[src/rtl/cam_pkg.sv]
// Shared constants and lane-FSM state type for the camera lane aligner.
package cam_pkg;

  localparam int unsigned      LaneW     = 8;
  localparam int unsigned      NumLanes  = 5;
  localparam logic [LaneW-1:0] TrainWord = 8'hE9;
  localparam logic [LaneW-1:0] CodeFs    = 8'hAA;
  localparam logic [LaneW-1:0] CodeLs    = 8'h2A;
  localparam logic [LaneW-1:0] CodeLe    = 8'h4A;
  localparam logic [LaneW-1:0] CodeFe    = 8'hCA;

  typedef enum logic [1:0] {
    StSearch,
    StSettle,
    StLocked,
    StFail
  } lane_st_e;

endpackage

[src/rtl/cam_lane_trainer.sv]
// Per-lane word-alignment trainer: slips the deserializer until the training word is seen
// LOCK_COUNT times in a row, or gives up after MAX_SLIPS slips.
module cam_lane_trainer import cam_pkg::*; #(
  parameter logic [LaneW-1:0] TRAIN_WORD  = TrainWord,
  parameter int unsigned      LOCK_COUNT  = 16,
  parameter int unsigned      SLIP_SETTLE = 4,
  parameter int unsigned      MAX_SLIPS   = 16
) (
  input  logic             clk_i,
  input  logic             rst_i,
  input  logic             en_i,
  input  logic [LaneW-1:0] word_i,
  output logic             bitslip_o,
  output logic             locked_o,
  output logic             fail_o
);

  localparam logic [7:0] LockLast   = 8'(LOCK_COUNT - 1);
  localparam logic [7:0] SettleLast = 8'(SLIP_SETTLE - 1);
  localparam logic [7:0] SlipMax    = 8'(MAX_SLIPS);

  lane_st_e   state_q, state_d;
  logic [7:0] match_cnt_q, match_cnt_d;
  logic [7:0] settle_cnt_q, settle_cnt_d;
  logic [7:0] slip_cnt_q, slip_cnt_d;
  logic       bitslip_q, bitslip_d;

  always_comb begin
    state_d      = state_q;
    match_cnt_d  = match_cnt_q;
    settle_cnt_d = settle_cnt_q;
    slip_cnt_d   = slip_cnt_q;
    bitslip_d    = 1'b0;
    if (!en_i) begin
      state_d      = StSearch;
      match_cnt_d  = '0;
      settle_cnt_d = '0;
      slip_cnt_d   = '0;
    end else begin
      unique case (state_q)
        StSearch: begin
          if (word_i == TRAIN_WORD) begin
            if (match_cnt_q == LockLast) begin
              state_d     = StLocked;
              match_cnt_d = '0;
            end else begin
              match_cnt_d = match_cnt_q + 8'd1;
            end
          end else begin
            match_cnt_d = '0;
            if (slip_cnt_q == SlipMax) begin
              state_d = StFail;
            end else begin
              state_d      = StSettle;
              bitslip_d    = 1'b1;
              slip_cnt_d   = slip_cnt_q + 8'd1;
              settle_cnt_d = '0;
            end
          end
        end
        // Deserializer output is unstable right after a slip; ignore it for a while.
        StSettle: begin
          if (settle_cnt_q == SettleLast) begin
            state_d      = StSearch;
            settle_cnt_d = '0;
          end else begin
            settle_cnt_d = settle_cnt_q + 8'd1;
          end
        end
        StLocked: state_d = StLocked;
        StFail:   state_d = StFail;
        default:  state_d = StSearch;
      endcase
    end
  end

  always_ff @(posedge clk_i) begin
    if (rst_i) begin
      state_q      <= StSearch;
      match_cnt_q  <= '0;
      settle_cnt_q <= '0;
      slip_cnt_q   <= '0;
      bitslip_q    <= 1'b0;
    end else begin
      state_q      <= state_d;
      match_cnt_q  <= match_cnt_d;
      settle_cnt_q <= settle_cnt_d;
      slip_cnt_q   <= slip_cnt_d;
      bitslip_q    <= bitslip_d;
    end
  end

  assign bitslip_o = bitslip_q;
  assign locked_o  = (state_q == StLocked);
  assign fail_o    = (state_q == StFail);

endmodule

[src/rtl/cam_lane_align.sv]
// Camera lane aligner: per-lane bitslip training, lock aggregation and sync-lane decode into
// frame/line strobes plus a pixel stream.
module cam_lane_align import cam_pkg::*; #(
  parameter int unsigned      NUM_LANES   = NumLanes,
  parameter logic [LaneW-1:0] TRAIN_WORD  = TrainWord,
  parameter int unsigned      LOCK_COUNT  = 16,
  parameter int unsigned      SLIP_SETTLE = 4,
  parameter int unsigned      MAX_SLIPS   = 16,
  parameter logic [LaneW-1:0] CODE_FS     = CodeFs,
  parameter logic [LaneW-1:0] CODE_LS     = CodeLs,
  parameter logic [LaneW-1:0] CODE_LE     = CodeLe,
  parameter logic [LaneW-1:0] CODE_FE     = CodeFe
) (
  input  logic                             c,
  input  logic                             rst,
  input  logic                             en,
  input  logic [NUM_LANES*LaneW-1:0]       rxd,
  output logic [NUM_LANES-1:0]             bitslip,
  output logic [NUM_LANES-1:0]             lane_locked,
  output logic                             aligned,
  output logic                             align_err,
  output logic                             sync_err,
  output logic [(NUM_LANES-1)*LaneW-1:0]   pix_data,
  output logic                             pix_valid,
  output logic                             frame_start,
  output logic                             line_start,
  output logic                             line_end,
  output logic                             frame_end
);

  localparam int unsigned PixW = (NUM_LANES - 1) * LaneW;

  logic [NUM_LANES-1:0] lane_fail;

  for (genvar k = 0; k < NUM_LANES; k++) begin : g_lane
    cam_lane_trainer #(
      .TRAIN_WORD  (TRAIN_WORD),
      .LOCK_COUNT  (LOCK_COUNT),
      .SLIP_SETTLE (SLIP_SETTLE),
      .MAX_SLIPS   (MAX_SLIPS)
    ) u_trainer (
      .clk_i     (c),
      .rst_i     (rst),
      .en_i      (en),
      .word_i    (rxd[k*LaneW +: LaneW]),
      .bitslip_o (bitslip[k]),
      .locked_o  (lane_locked[k]),
      .fail_o    (lane_fail[k])
    );
  end

  logic [LaneW-1:0] sync_word;
  assign sync_word = rxd[PixW +: LaneW];

  logic            aligned_q, aligned_d;
  logic            align_err_q, align_err_d;
  logic            sync_err_q, sync_err_d;
  logic            in_line_q, in_line_d;
  logic [PixW-1:0] pix_data_q, pix_data_d;
  logic            pix_valid_q, pix_valid_d;
  logic            fs_q, fs_d, ls_q, ls_d, le_q, le_d, fe_q, fe_d;

  always_comb begin
    aligned_d   = en & (&lane_locked);
    align_err_d = align_err_q | (|lane_fail);
    sync_err_d  = sync_err_q;
    in_line_d   = in_line_q;
    pix_data_d  = pix_data_q;
    pix_valid_d = 1'b0;
    fs_d        = 1'b0;
    ls_d        = 1'b0;
    le_d        = 1'b0;
    fe_d        = 1'b0;
    if (!en) begin
      in_line_d = 1'b0;
    end else if (aligned_q) begin
      pix_data_d = rxd[PixW-1:0];
      if (sync_word == CODE_FS) begin
        fs_d      = 1'b1;
        ls_d      = 1'b1;
        in_line_d = 1'b1;
        if (in_line_q) sync_err_d = 1'b1;
      end else if (sync_word == CODE_LS) begin
        ls_d      = 1'b1;
        in_line_d = 1'b1;
        if (in_line_q) sync_err_d = 1'b1;
      end else if (sync_word == CODE_LE) begin
        // An end code outside a line is dropped rather than forwarded.
        if (in_line_q) le_d = 1'b1;
        else           sync_err_d = 1'b1;
        in_line_d = 1'b0;
      end else if (sync_word == CODE_FE) begin
        if (in_line_q) begin
          le_d = 1'b1;
          fe_d = 1'b1;
        end else begin
          sync_err_d = 1'b1;
        end
        in_line_d = 1'b0;
      end else begin
        pix_valid_d = in_line_q;
      end
    end
  end

  always_ff @(posedge c) begin
    if (rst) begin
      aligned_q   <= 1'b0;
      align_err_q <= 1'b0;
      sync_err_q  <= 1'b0;
      in_line_q   <= 1'b0;
      pix_data_q  <= '0;
      pix_valid_q <= 1'b0;
      fs_q        <= 1'b0;
      ls_q        <= 1'b0;
      le_q        <= 1'b0;
      fe_q        <= 1'b0;
    end else begin
      aligned_q   <= aligned_d;
      align_err_q <= align_err_d;
      sync_err_q  <= sync_err_d;
      in_line_q   <= in_line_d;
      pix_data_q  <= pix_data_d;
      pix_valid_q <= pix_valid_d;
      fs_q        <= fs_d;
      ls_q        <= ls_d;
      le_q        <= le_d;
      fe_q        <= fe_d;
    end
  end

  assign aligned     = aligned_q;
  assign align_err   = align_err_q;
  assign sync_err    = sync_err_q;
  assign pix_data    = pix_data_q;
  assign pix_valid   = pix_valid_q;
  assign frame_start = fs_q;
  assign line_start  = ls_q;
  assign line_end    = le_q;
  assign frame_end   = fe_q;

endmodule

[config.mk]
export PLATFORM = asap7
export DESIGN_NAME = cam_lane_align
export DESIGN_NICKNAME = d
export VERILOG_FILES = /design/src/rtl/cam_pkg.sv /design/src/rtl/cam_lane_trainer.sv /design/src/rtl/cam_lane_align.sv
export SDC_FILE = /design/constraint.sdc
export NUM_CORES = 1
export LEC_CHECK = 0
export BUFFER_PORTS_ARGS = -buffer_cell BUFx2_ASAP7_75t_R
export CORE_MARGIN = 1.2
export CORE_UTILIZATION = 30
export CORNER = WC
export CTS_BUF_LIST = BUFx16f_ASAP7_75t_R
export CTS_CLUSTER_DIAMETER = 10
export DETAILED_ROUTE_END_ITERATION = 6
export GPL_ROUTABILITY_DRIVEN = 0
export PLACE_DENSITY = 0.49
export SYNTH_ARGS = -nofsm -noshare
export SYNTH_HDL_FRONTEND = slang
export SYNTH_SLANG_ARGS = --single-unit
[constraint.sdc]
# times in ps, capacitances in fF
create_clock -name c -period 600 [get_ports c]
set_clock_uncertainty 10 [all_clocks]
set_input_delay 90 -clock c [delete_from_list [all_inputs] [get_ports c]]
set_output_delay 90 -clock c [all_outputs]
set_load 1 [all_outputs]
After elaboration in Yosys (flattened, before gate mapping) --
Index checks and enable logic that the tools add are counted.
Storage, ports and cells: flip-flop bits (word level) 176, bits of input ports 43, logic and storage cells 243
Operators by class: add/sub/neg operators 15, equality and inequality tests 59, mux-type cells 76, bitwise logic cells 19, reductions and logical operators 39
Operators with widths (count):
- 8-bit two-way mux | 25
- 8-bit by 1-bit adder with 8-bit output, second input constant | 15
- 8-bit case mux with 2 select lines | 5
- 8-bit equality test, second input constant | 7
- 8-bit by 2-bit equality test with 1-bit output, second input constant | 5
- 8-bit by 4-bit equality test with 1-bit output, second input constant | 5
- 8-bit by 5-bit equality test with 1-bit output, second input constant | 5
- 2-bit two-way mux | 20
- 2-bit case mux with 4 select lines | 5
- 3-bit AND reduction | 11
- 1-bit two-way mux | 21
- 2-bit equality test, second input constant | 10
- 2-bit inequality test, second input constant | 10
- 4-bit OR reduction | 5
- 1-bit NOT | 17
- 3-bit inequality test, second input constant | 5
- 2-bit AND reduction | 6
- 2-bit by 1-bit equality test with 1-bit output, second input constant | 5
- 2-bit logical NOT | 5
- 2-bit by 1-bit inequality test with 1-bit output, second input constant | 5
- 2-bit nonzero test | 5
- 5-bit OR reduction | 2
- 8-bit by 6-bit equality test with 1-bit output, second input constant | 1
- 8-bit by 7-bit equality test with 1-bit output, second input constant | 1
- other kinds (7) | 7

Logic depth before layout (Yosys ltp) --
Gate-level depths: netlist of the first run.
word-level depth 5, depth in mapped cells 7

Modules after synthesis --
A second synthesis of the first run with hierarchy kept.
Second synthesis, totals: cell total of the unflattened synthesis 1072, area total of the unflattened synthesis 133.174 um^2
By module, submodules not included:
- cam_lane_trainer at g_lane[0].u_trainer ... | times used 3, cells an instance 170, area each 21.243 um^2
- cam_lane_trainer at g_lane[3].u_trainer ... | times used 2, cells an instance 168, area each 21.126 um^2
- cam_lane_align | times used 1, cells an instance 226, area each 27.192 um^2

Worst setup path before layout of the first run --
No wires, ideal clock.
path kind register to register, from register g_lane[1].u_trainer.state_q[1], to register g_lane[1].u_trainer.match_cnt_q[7], library setup time 28.1 ps, arrival 405.3 ps, path slack 156.5 ps, stages on the path, launching flop included 7, path buffers 0, cell sequence DFFHQNx1 > NAND2x2 > OR4x1 > OR4x1 > OR2x2 > XOR2x2 > AND2x2
On the way: word-level cells in the longest chain between the ends 1
RTL lines:
- from (decl) | line cam_lane_trainer.sv:22 | lane_st_e state_q, state_d;
- from (signal assigned) | line cam_lane_trainer.sv:79 | state_q <= StSearch;
- from (signal assigned) | line cam_lane_trainer.sv:85 | state_q <= state_d;
- 2-bit logical NOT | line cam_lane_trainer.sv:40 | unique case (state_q)
- to (signal assigned) | line cam_lane_trainer.sv:86 | match_cnt_q <= match_cnt_d;
- to (decl) | line cam_lane_trainer.sv:23 | logic [7:0] match_cnt_q, match_cnt_d;
Every way passes these cells. A chain may end at the register's enable or synchronous reset.

Worst setup path after layout of the first run --
from register g_lane[4].u_trainer.state_q[0], to register g_lane[4].u_trainer.match_cnt_q[7]
On the way: word-level cells in the longest chain between the ends 1
RTL lines (line):
- from (decl) | cam_lane_trainer.sv:22
- from (signal assigned) | cam_lane_trainer.sv:79
- from (signal assigned) | cam_lane_trainer.sv:85
- 2-bit logical NOT | cam_lane_trainer.sv:40
- to (signal assigned) | cam_lane_trainer.sv:86
- to (decl) | cam_lane_trainer.sv:23
Every way passes these cells.

==> out/summary.txt, run 1 <==
DR DRC count: 0
Compound-Gate Fraction of Synth Area: 17.8%
fillers: 1881
Max Clk Rate: 2080 MHz
post-synthesis adder-cell area fraction: 0%
Routed WL per cell: 2.02 um
CP Launch Type: flip-flop
register area share after synthesis: 41.7%
Total GRT Usage: 5.69%
Max Cap Viol: 0
num rows: 74
Total Routed Length: 2370 um
clock root buffer: BUFx16f
fin crit share: 80.1%
post-route cell area: 135 um^2
Syn Std Cell Area: 123 um^2
syn avg cell area: 0.125 um^2
port bufs: 92
Critical Path AT: 533 ps
clock transition at the registers of the reported paths: 18 ps
Net Count, Synth: 1027
Final min period: 480 ps
drt pass-1 iters: 4
CTS tree: built
io pins: 93
htree depth: 4
Cell Area, Placed: 128 um^2
FF+latch area: 51.3 um^2
share of layout cells above drive strength 1: 30.8%
Synth cell types: 29
Vias: 8215
Die Y: 22.7 um
HP Class: in2reg
multi-input logic area: 59.6 um^2
hold violation total from the final report: 0
post-detail-place hpwl: 1690 um
Synth async-reset ratio: 0%
Final nets: 1056
ant diodes: 0
Area Growth Syn to Fin: 9.63%
RSZ-0062 raised after global routing: no
area fraction in and, or, nand and nor cells after synthesis: 28.0%
Skew-Pair Late Insertion Delay: 85 ps
Req. time, crit path: 652 ps
Vias/cell: 7.00
CP endpoint kind: flip-flop
dominant synthesized flop cell: DFFHQNx1
R2R Setup Slk: 120 ps
die area: 513 um^2
number of global-route vias before repair: 7475
DRT antenna net count: 0
worst vdd ir: 0.00290 V
Synth Warn #: 1
Num CTS Buffers: 17
worst slew pin tran: 200 ps
CP max FO: 7
GRT Residual Overflow: 0
Mapped Cells: 984
main combinational cell family by area after synthesis: simple AND/OR/NAND/NOR gates
Seq cells post-synth: 176
Initial DRC Count: 183
kind of critical path: reg2reg
pwr/cell area: 4370 mW/mm^2
setup TNS: 0 ps
max-slew violations: 0
Clock Path Buffers: 2
CTS Sinks: 176
largest net degree at the start of global routing: 35
final setup violating endpoints: 0
Die X: 22.7 um
global-route wire length before repair: 3790 um
core box area: 404 um^2
xor/xnor share of the synthesized area: 2.61%
Final Non-Filler Cells: 1173
setup bufs post-CTS: 0
Rel. slew slack: 37.6%
Placed Cells: 1142
Initial Util: 30.5%
leakage dissipation: 1820 nW
Post-CTS Resized: 0
outcome: finished clean
Post-CTS Hold Buffers: 0
## report_power, final
group	switching [W]	internal, W
combinational	0.0000165	0.0000118
sequential	0.00000280	0.000278
clock	0.000112	0.000166
## per-stage QoR
| stage | utilization (%) | total power (W) | worst slack, ps | hold WS (ps) |
|---|---|---|---|---|
| 3_3_place_gp | 31.7 | 0.000319 | 119 | 70.9 |
| 3_5_place_dp | 31.7 | 0.000319 | 116 | 71.4 |
| 4_1_cts | 33.4 | 0.000595 | 119 | 18.0 |
| 6_report | 33.4 | 0.000589 | 120 | 23.3 |
| 2_1_floorplan | - | 0.000312 | 157 | 63.9 |
| 5_1_grt | 33.4 | 0.000607 | 107 | 19.8 |
## state kept, by name (all words and copies together) (netlist names)
register and flops:
g_lane.u_trainer.match_cnt_q 40, g_lane.u_trainer.settle_cnt_q 40, g_lane.u_trainer.slip_cnt_q 40, pix_data 32, g_lane.u_trainer.state_q 10, g_lane.u_trainer.bitslip_o 5, align_err 1, aligned 1
frame_end 1, frame_start 1, in_line_q 1, line_end 1, line_start 1, pix_valid 1, sync_err 1
## synthesized netlist by cell type (3+ instances only)
| library cell | n | share of area (%) |
|---|---|---|
| DFFHQNx1 | 176 | 42 |
| INVx1 | 111 | 3.9 |
| BUFx2 | 90 | 5.3 |
| AND3x1 | 76 | 5.4 |
| AO21x1 | 67 | 4.8 |
| NAND2x1 | 60 | 4.3 |
| OA211x2 | 53 | 5.0 |
| OR3x1 | 50 | 3.6 |
| OA21x2 | 39 | 3.2 |
| AND2x2 | 38 | 2.7 |
| NOR2x1 | 38 | 2.7 |
| AND4x1 | 33 | 2.7 |
| OR2x2 | 30 | 2.1 |
| OAI21x1 | 29 | 2.7 |
| OR4x1 | 20 | 1.7 |
| AND5x1 | 15 | 1.4 |
| AOI21x1 | 14 | 1.3 |
| XOR2x2 | 14 | 1.8 |
| OR5x1 | 10 | 0.95 |
| XNOR2x2 | 6 | 0.78 |
| BUFx6f | 3 | 0.36 |
## per-layer routing
| metal | global-route usage, % | routed length, um | vias to the layer above |
|---|---|---|---|
| M1 | - | - | 3387 |
| M2 | 14.1 | 1100 | 4496 |
| M3 | 9.80 | 1020 | 283 |
| M4 | 2.56 | 197 | 49 |
| M5 | 1.57 | 47 | 0 |
| M6 | 0 | 0 | 0 |
| M7 | 0 | 0 | - |
## worst max-delay path: stages, from the launching register on
cell and delay, ps:
DFFHQNx1 117, NAND2x2 43, OR4x1 76, OR2x2 52, OR4x1 69, XOR2x2 54
AND3x1 35
## layout make-up
| class | instances | area share (%) |
|---|---|---|
| multi-input combinational | 601 | 44.2 |
| sequential | 176 | 38.0 |
| clock buffer | 18 | 4.28 |
| clock inverter | 13 | 0.800 |
| inverter | 111 | 3.60 |
| tap | 148 | 3.20 |
| timing repair buffer | 106 | 5.91 |
## path summary, 6_finish.rpt
check / startpoint / to / cells after the start
max: g_lane[4].u_trainer.state_q[0] / g_lane[4].u_trainer.match_cnt_q[7] / 6
min: rst / sync_err / 2
max reg2reg: g_lane[4].u_trainer.state_q[0] / g_lane[4].u_trainer.match_cnt_q[7] / 6
min reg2reg: sync_err / sync_err / 1
## cell usage in the layout (no fill, tap or decap), types with 38 or more instances in the layout
master and instances:
OR3x1 50, NOR2x1 38, NAND2x1 60, BUFx2 101
AO21x1 67, OA21x2 39, AND3x1 76, OA211x2 53
INVx1 116, DFFHQNx1 176, AND2x2 38
## cells by family after synthesis
family | after synthesis
compound gates | 207
xor+xnor | 20
buf+inv | 207
flops | 176
simple gates | 374
Note: power is estimated with default switching activity, not from simulation.
==> inputs of run 2 (changes only) <==
Clock period 600 ps to 470 ps, I/O delays scaled along.
==> run 2 against run 1 <==
- flip-flop and latch count did not move
- clock-buffer cell count rose by 1
- critical path depth fell by 2
- worst setup slack got worse by 75 ps
- via count rose by 0.84%
==> out/summary.txt, run 2 (synthesis gave the netlist of run 1 again) <==
outcome: finished clean (unchanged)
ant diodes: 0 (unchanged)
delay of the slowest critical-path stage: 104 ps (was 117 ps)
GRT Residual Overflow: 0 (unchanged)
Num CTS Buffers: 17 (unchanged)
Vias/cell: 6.89 (was 7.00)
CTS tree: built (unchanged)
commonest cells after routing, fill and taps aside: DFFHQNx1 (176), BUFx2 (129), INVx1 (111) (was DFFHQNx1 (176), INVx1 (116), BUFx2 (101))
Total Routed Length: 2400 um (was 2370 um)
CP top delay family: buffers and inverters (was simple AND/OR/NAND/NOR gates)
hold path startpoint: rxd[39] (was rst)
fin crit share: 90.5%
Vias: 8284 (was 8215)
CP endpoint kind: output port (was flip-flop)
die area: 513 um^2 (unchanged)
Area Growth Syn to Fin: 11.9% (was 9.63%)
worst slew pin tran: 158 ps (was 200 ps)
Final min period: 425 ps
port bufs: 92 (unchanged)
CP Launch Type: flip-flop (unchanged)
CTS Sinks: 176 (unchanged)
Worst Hold Slack: 24.0 ps (was 23.3 ps)
worst vdd ir: 0.00363 V (was 0.00290 V)
core box area: 404 um^2 (unchanged)
final core occ: 34.1% (was 33.4%)
pwr/cell area: 5670 mW/mm^2 (was 4370 mW/mm^2)
clock root buffer: BUFx16f (unchanged)
Initial DRC Count: 187 (was 183)
clock transition at the registers of the reported paths: 19 ps (was 18 ps)
Rel. slew slack: 50.7% (was 37.6%)
WP buf/inv: 3 (was 0)
Critical Path AT: 345 ps (was 533 ps)
hold violation total from the final report: 0 (unchanged)
Total GRT Usage: 5.78% (was 5.69%)
Initial Util: 30.5% (unchanged)
Die X: 22.7 um (unchanged)
DRT antenna net count: 0 (unchanged)
kind of critical path: reg2out (was reg2reg)
CP max FO: 6 (was 7)
share of layout cells above drive strength 1: 33.2% (was 30.8%)
Post-CTS Resized: 0 (unchanged)
post-detail-place hpwl: 1760 um (was 1690 um)
Critical Path Most Common Cell: BUFx2 (was OR4x1)
Max Clk Rate: 2350 MHz
DR DRC count: 0 (unchanged)
RSZ-0062 raised after global routing: no (unchanged)
leakage dissipation: 1870 nW (was 1820 nW)
Max Cap Viol: 0 (unchanged)
HP Class: in2reg (unchanged)
max-slew violations: 0 (unchanged)
Req. time, crit path: 390 ps (was 652 ps)
Final nets: 1084 (was 1056)
largest net degree at the start of global routing: 38 (was 35)
Routed WL per cell: 2.00 um (was 2.02 um)
num rows: 74 (unchanged)
setup TNS: 0 ps (unchanged)
leading cell type in the layout, fill and taps excluded: DFFHQNx1 (unchanged)
io pins: 93 (unchanged)
final setup violating endpoints: 0 (unchanged)
htree depth: 4 (unchanged)
Skew-Pair Late Insertion Delay: 85 ps (about the same)
drt pass-1 iters: 4 (unchanged)
worst r2r src: g_lane[0].u_trainer.match_cnt_q[2] (was g_lane[4].u_trainer.state_q[0])
CP Cell Sequence: BUFx2 > INVx1 > AND2x2 > BUFx2 (was NAND2x2 > OR4x1 > OR2x2 > OR4x1 > XOR2x2 > AND3x1)
biggest regs: g_lane.u_trainer.match_cnt_q x40, g_lane.u_trainer.settle_cnt_q x40, g_lane.u_trainer.slip_cnt_q x40 (unchanged)
Die Y: 22.7 um (unchanged)
global-route wire length before repair: 3850 um (was 3790 um)
crit path launch: g_lane[2].u_trainer.state_q[1] (was g_lane[4].u_trainer.state_q[0])
number of global-route vias before repair: 7701 (was 7475)
Clock Path Buffers: 2 (unchanged)
Worst path slowest cell: DFFHQNx1 (unchanged)
-- run 2: changes by cell type in the layout (fill, tap and decap cells not counted), sizes merged --
| cell | previous run | this run |
|---|---|---|
| INV | 123 | 122 |
| CKINVDC | 1 | 2 |
| BUF | 124 | 153 |
-- run 2: power breakdown --
| group | leakage (nW) | switching [W] | internal [W] |
|---|---|---|---|
| combinational | 1270 | 0.0000229 | 0.0000166 |
| sequential | 446 | 0.00000242 | 0.000354 |
| clock | 153 | 0.000155 | 0.000228 |
| total | 1870 | 0.000180 | 0.000598 |
-- run 2: per-stage QoR --
step	std cells	area, um^2	total power, W	setup WS (ps)
3_5_place_dp	1169	130	0.000408	31.6
6_report	1202	138	0.000781	44.6
4_1_cts	1202	138	0.000789	32.0
3_3_place_gp	1169	130	0.000408	37.8
2_1_floorplan	984	123	0.000397	26.5
5_1_grt	1202	138	0.000801	27.2
-- run 2: per-layer routing --
layer  wire (um)  track usage, %  vias to the layer above
M7             0               0                        -
M6             0               0                        0
M5            53            1.67                        0
M4           185            2.45                       43
M3          1030            10.1                      307
M2          1130            14.3                     4490
M1             -               -                     3444
-- run 2: final cells by class --
cell class | count | area, um^2
fill | 1903 | 266
multi-input combinational | 601 | 59.6
sequential | 176 | 51.3
timing repair buffer | 134 | 9.96
clock buffer | 19 | 6.09
inverter | 111 | 4.86
tap | 148 | 4.32
clock inverter | 13 | 1.59
-- run 2: timing repair --
action                    CTS  global route
hold buffers                1             0
setup buffers               0             0
hold endpoints to repair    1             0
-- run 2: worst reg2reg max path, delay by kind of cell (launching register included) --
| family | cells | stage delay (ps) |
|---|---|---|
| compound gates | 1 | 52 |
| flops | 1 | 93 |
| simple gates | 5 | 266 |
-- run 2: final timing paths --
check / endpoint / slack (ps) / cells after the start
max: lane_locked[2] / 45 / 4
max reg2reg: g_lane[0].u_trainer.match_cnt_q[7] / 46 / 6
min: frame_end / 24 / 2
min reg2reg: sync_err / 70 / 1
==> inputs of run 3 (changes only) <==
Settings changed: PLACE_DENSITY 0.49 to 0.45.
==> run 3 against run 2 <==
- sequential power barely moved
- cell area is 0.22% higher
- critical endpoint is now g_lane[0].u_trainer.match_cnt_q[7]
- sequential share of layout area fell by 0.083 points
- critical path depth grew 2
- register-to-register slack lost 3 ps
- highest routed layer unchanged
- worst hold slack got worse by 7.5 ps
- final cell count is 0.25% higher
- clock power barely moved
==> out/summary.txt, run 3 (synthesis gave the netlist of run 1 again) <==
outcome: finished clean (unchanged)
io pins: 93 (unchanged)
setup bufs post-CTS: 0 (unchanged)
fin crit share: 90.9% (was 90.5%)
clock root buffer: BUFx16f (unchanged)
CP max FO: 4 (was 6)
Num CTS Buffers: 17 (unchanged)
largest net degree at the start of global routing: 35 (was 38)
die area: 513 um^2 (unchanged)
post-detail-place hpwl: 1750 um (was 1760 um)
kind of critical path: reg2reg (was reg2out)
hold violation total from the final report: 0 (unchanged)
clock transition at the registers of the reported paths: 20 ps (was 19 ps)
Critical Path Most Common Cell: OR2x2 (was BUFx2)
Routed WL per cell: 2.00 um (about the same)
Initial Util: 30.5% (unchanged)
GRT Residual Overflow: 0 (unchanged)
commonest cells after routing, fill and taps aside: DFFHQNx1 (176), BUFx2 (132), INVx1 (111) (was DFFHQNx1 (176), BUFx2 (129), INVx1 (111))
Area Growth Syn to Fin: 12.2% (was 11.9%)
DR DRC count: 0 (unchanged)
Req. time, crit path: 536 ps (was 390 ps)
CP endpoint kind: flip-flop (was output port)
setup TNS: 0 ps (unchanged)
CP Cell Sequence: OR4x1 > OR2x2 > OR3x1 > OR2x2 > OA211x2 > OR2x2 (was BUFx2 > INVx1 > AND2x2 > BUFx2)
leakage dissipation: 1880 nW (was 1870 nW)
global-route wire length before repair: 3860 um (was 3850 um)
num rows: 74 (unchanged)
biggest regs: g_lane.u_trainer.match_cnt_q x40, g_lane.u_trainer.settle_cnt_q x40, g_lane.u_trainer.slip_cnt_q x40 (unchanged)
Max Cap Viol: 0 (unchanged)
worst vdd ir: 0.00314 V (was 0.00363 V)
worst slew pin tran: 190 ps (was 158 ps)
Vias: 8252 (was 8284)
pwr/cell area: 5680 mW/mm^2 (was 5670 mW/mm^2)
fin worst setup slack: 42.7 ps (was 44.6 ps)
CP top delay family: simple AND/OR/NAND/NOR gates (was buffers and inverters)
Total GRT Usage: 5.82% (was 5.78%)
share of layout cells above drive strength 1: 33.4% (was 33.2%)
number of global-route vias before repair: 7659 (was 7701)
Skew-Pair Late Insertion Delay: 86 ps (was 85 ps)
Final nets: 1087 (was 1084)
RSZ-0062 raised after global routing: no (unchanged)
drt pass-1 iters: 3 (was 4)
Worst path slowest cell: DFFHQNx1 (unchanged)
Vias/cell: 6.85 (was 6.89)
core box area: 404 um^2 (unchanged)
Die Y: 22.7 um (unchanged)
Rel. slew slack: 40.7% (was 50.7%)
port bufs: 92 (unchanged)
Place WS: 28.7 ps (was 31.6 ps)
Max Clk Rate: 2340 MHz (was 2350 MHz)
CTS Sinks: 176 (unchanged)
Clock Path Buffers: 2 (unchanged)
Die X: 22.7 um (unchanged)
max-slew violations: 0 (unchanged)
CP Launch Type: flip-flop (unchanged)
CTS tree: built (unchanged)
Final min period: 427 ps (was 425 ps)
delay of the slowest critical-path stage: 92 ps (was 104 ps)
final setup violating endpoints: 0 (unchanged)
HP Class: in2reg (unchanged)
WP buf/inv: 0 (was 3)
leading cell type in the layout, fill and taps excluded: DFFHQNx1 (unchanged)
Total Routed Length: 2410 um (was 2400 um)
ant diodes: 0 (unchanged)
DRT antenna net count: 0 (unchanged)
htree depth: 4 (unchanged)
Critical Path AT: 493 ps (was 345 ps)
Initial DRC Count: 228 (was 187)
-- run 3: through the flow --
stage | power, W | std cells | area, um^2 | hold WS (ps) | utilization, %
after floorplan | 0.000397 | 984 | 123 | 52.4 | -
after global placement | 0.000409 | 1172 | 130 | 67.2 | 32.3
after detailed placement | 0.000409 | 1172 | 130 | 67.6 | 32.3
after CTS | 0.000792 | 1205 | 138 | 12.9 | 34.2
after global routing | 0.000805 | 1205 | 138 | 15.2 | 34.2
final | 0.000784 | 1205 | 138 | 16.5 | 34.2
-- run 3: final cells by class --
type / count / area [um^2]
flip-flops and latches: 176 / 51.3
clock buffers: 19 / 6.09
repair buffers: 137 / 10.2
well taps: 148 / 4.32
clock inverters: 13 / 1.60
inverters: 111 / 4.87
fillers: 1920 / 265
multi-input cells: 601 / 59.6
-- run 3: path summary, 6_finish.rpt --
path,startpoint,to,slack (ps),depth (start not counted)
hold / removal,rxd[39],frame_end,16,2
setup reg to reg,g_lane[0].u_trainer.match_cnt_q[2],g_lane[0].u_trainer.match_cnt_q[7],43,6
setup / recovery,g_lane[0].u_trainer.match_cnt_q[2],g_lane[0].u_trainer.match_cnt_q[7],43,6
hold reg to reg,sync_err,sync_err,68,1
-- run 3: where the power goes --
| group | switching, W | total (W) | internal [W] |
|---|---|---|---|
| clock network | 0.000157 | 0.000385 | 0.000228 |
| logic | 0.0000231 | 0.0000415 | 0.0000171 |
| registers | 0.00000231 | 0.000357 | 0.000354 |
-- run 3: per-layer routing --
| metal | up-vias | track usage, % | wire (um) | part of all wire [%] |
|---|---|---|---|---|
| M1 | 3450 | - | - | - |
| M2 | 4470 | 14.5 | 1130 | 47 |
| M3 | 280 | 9.93 | 1030 | 43 |
| M4 | 52 | 2.68 | 195 | 8.1 |
| M5 | 0 | 1.58 | 54 | 2.2 |
| M6 | 0 | 0 | 0 | 0 |
| M7 | - | 0 | 0 | 0 |
-- run 3: what timing repair did --
item                                    4_1_cts  5_1_grt
hold buffers                                  1        0
endpoints found under the hold margin         1        0
endpoints found under the setup margin        0        1
resized for setup                             0        1
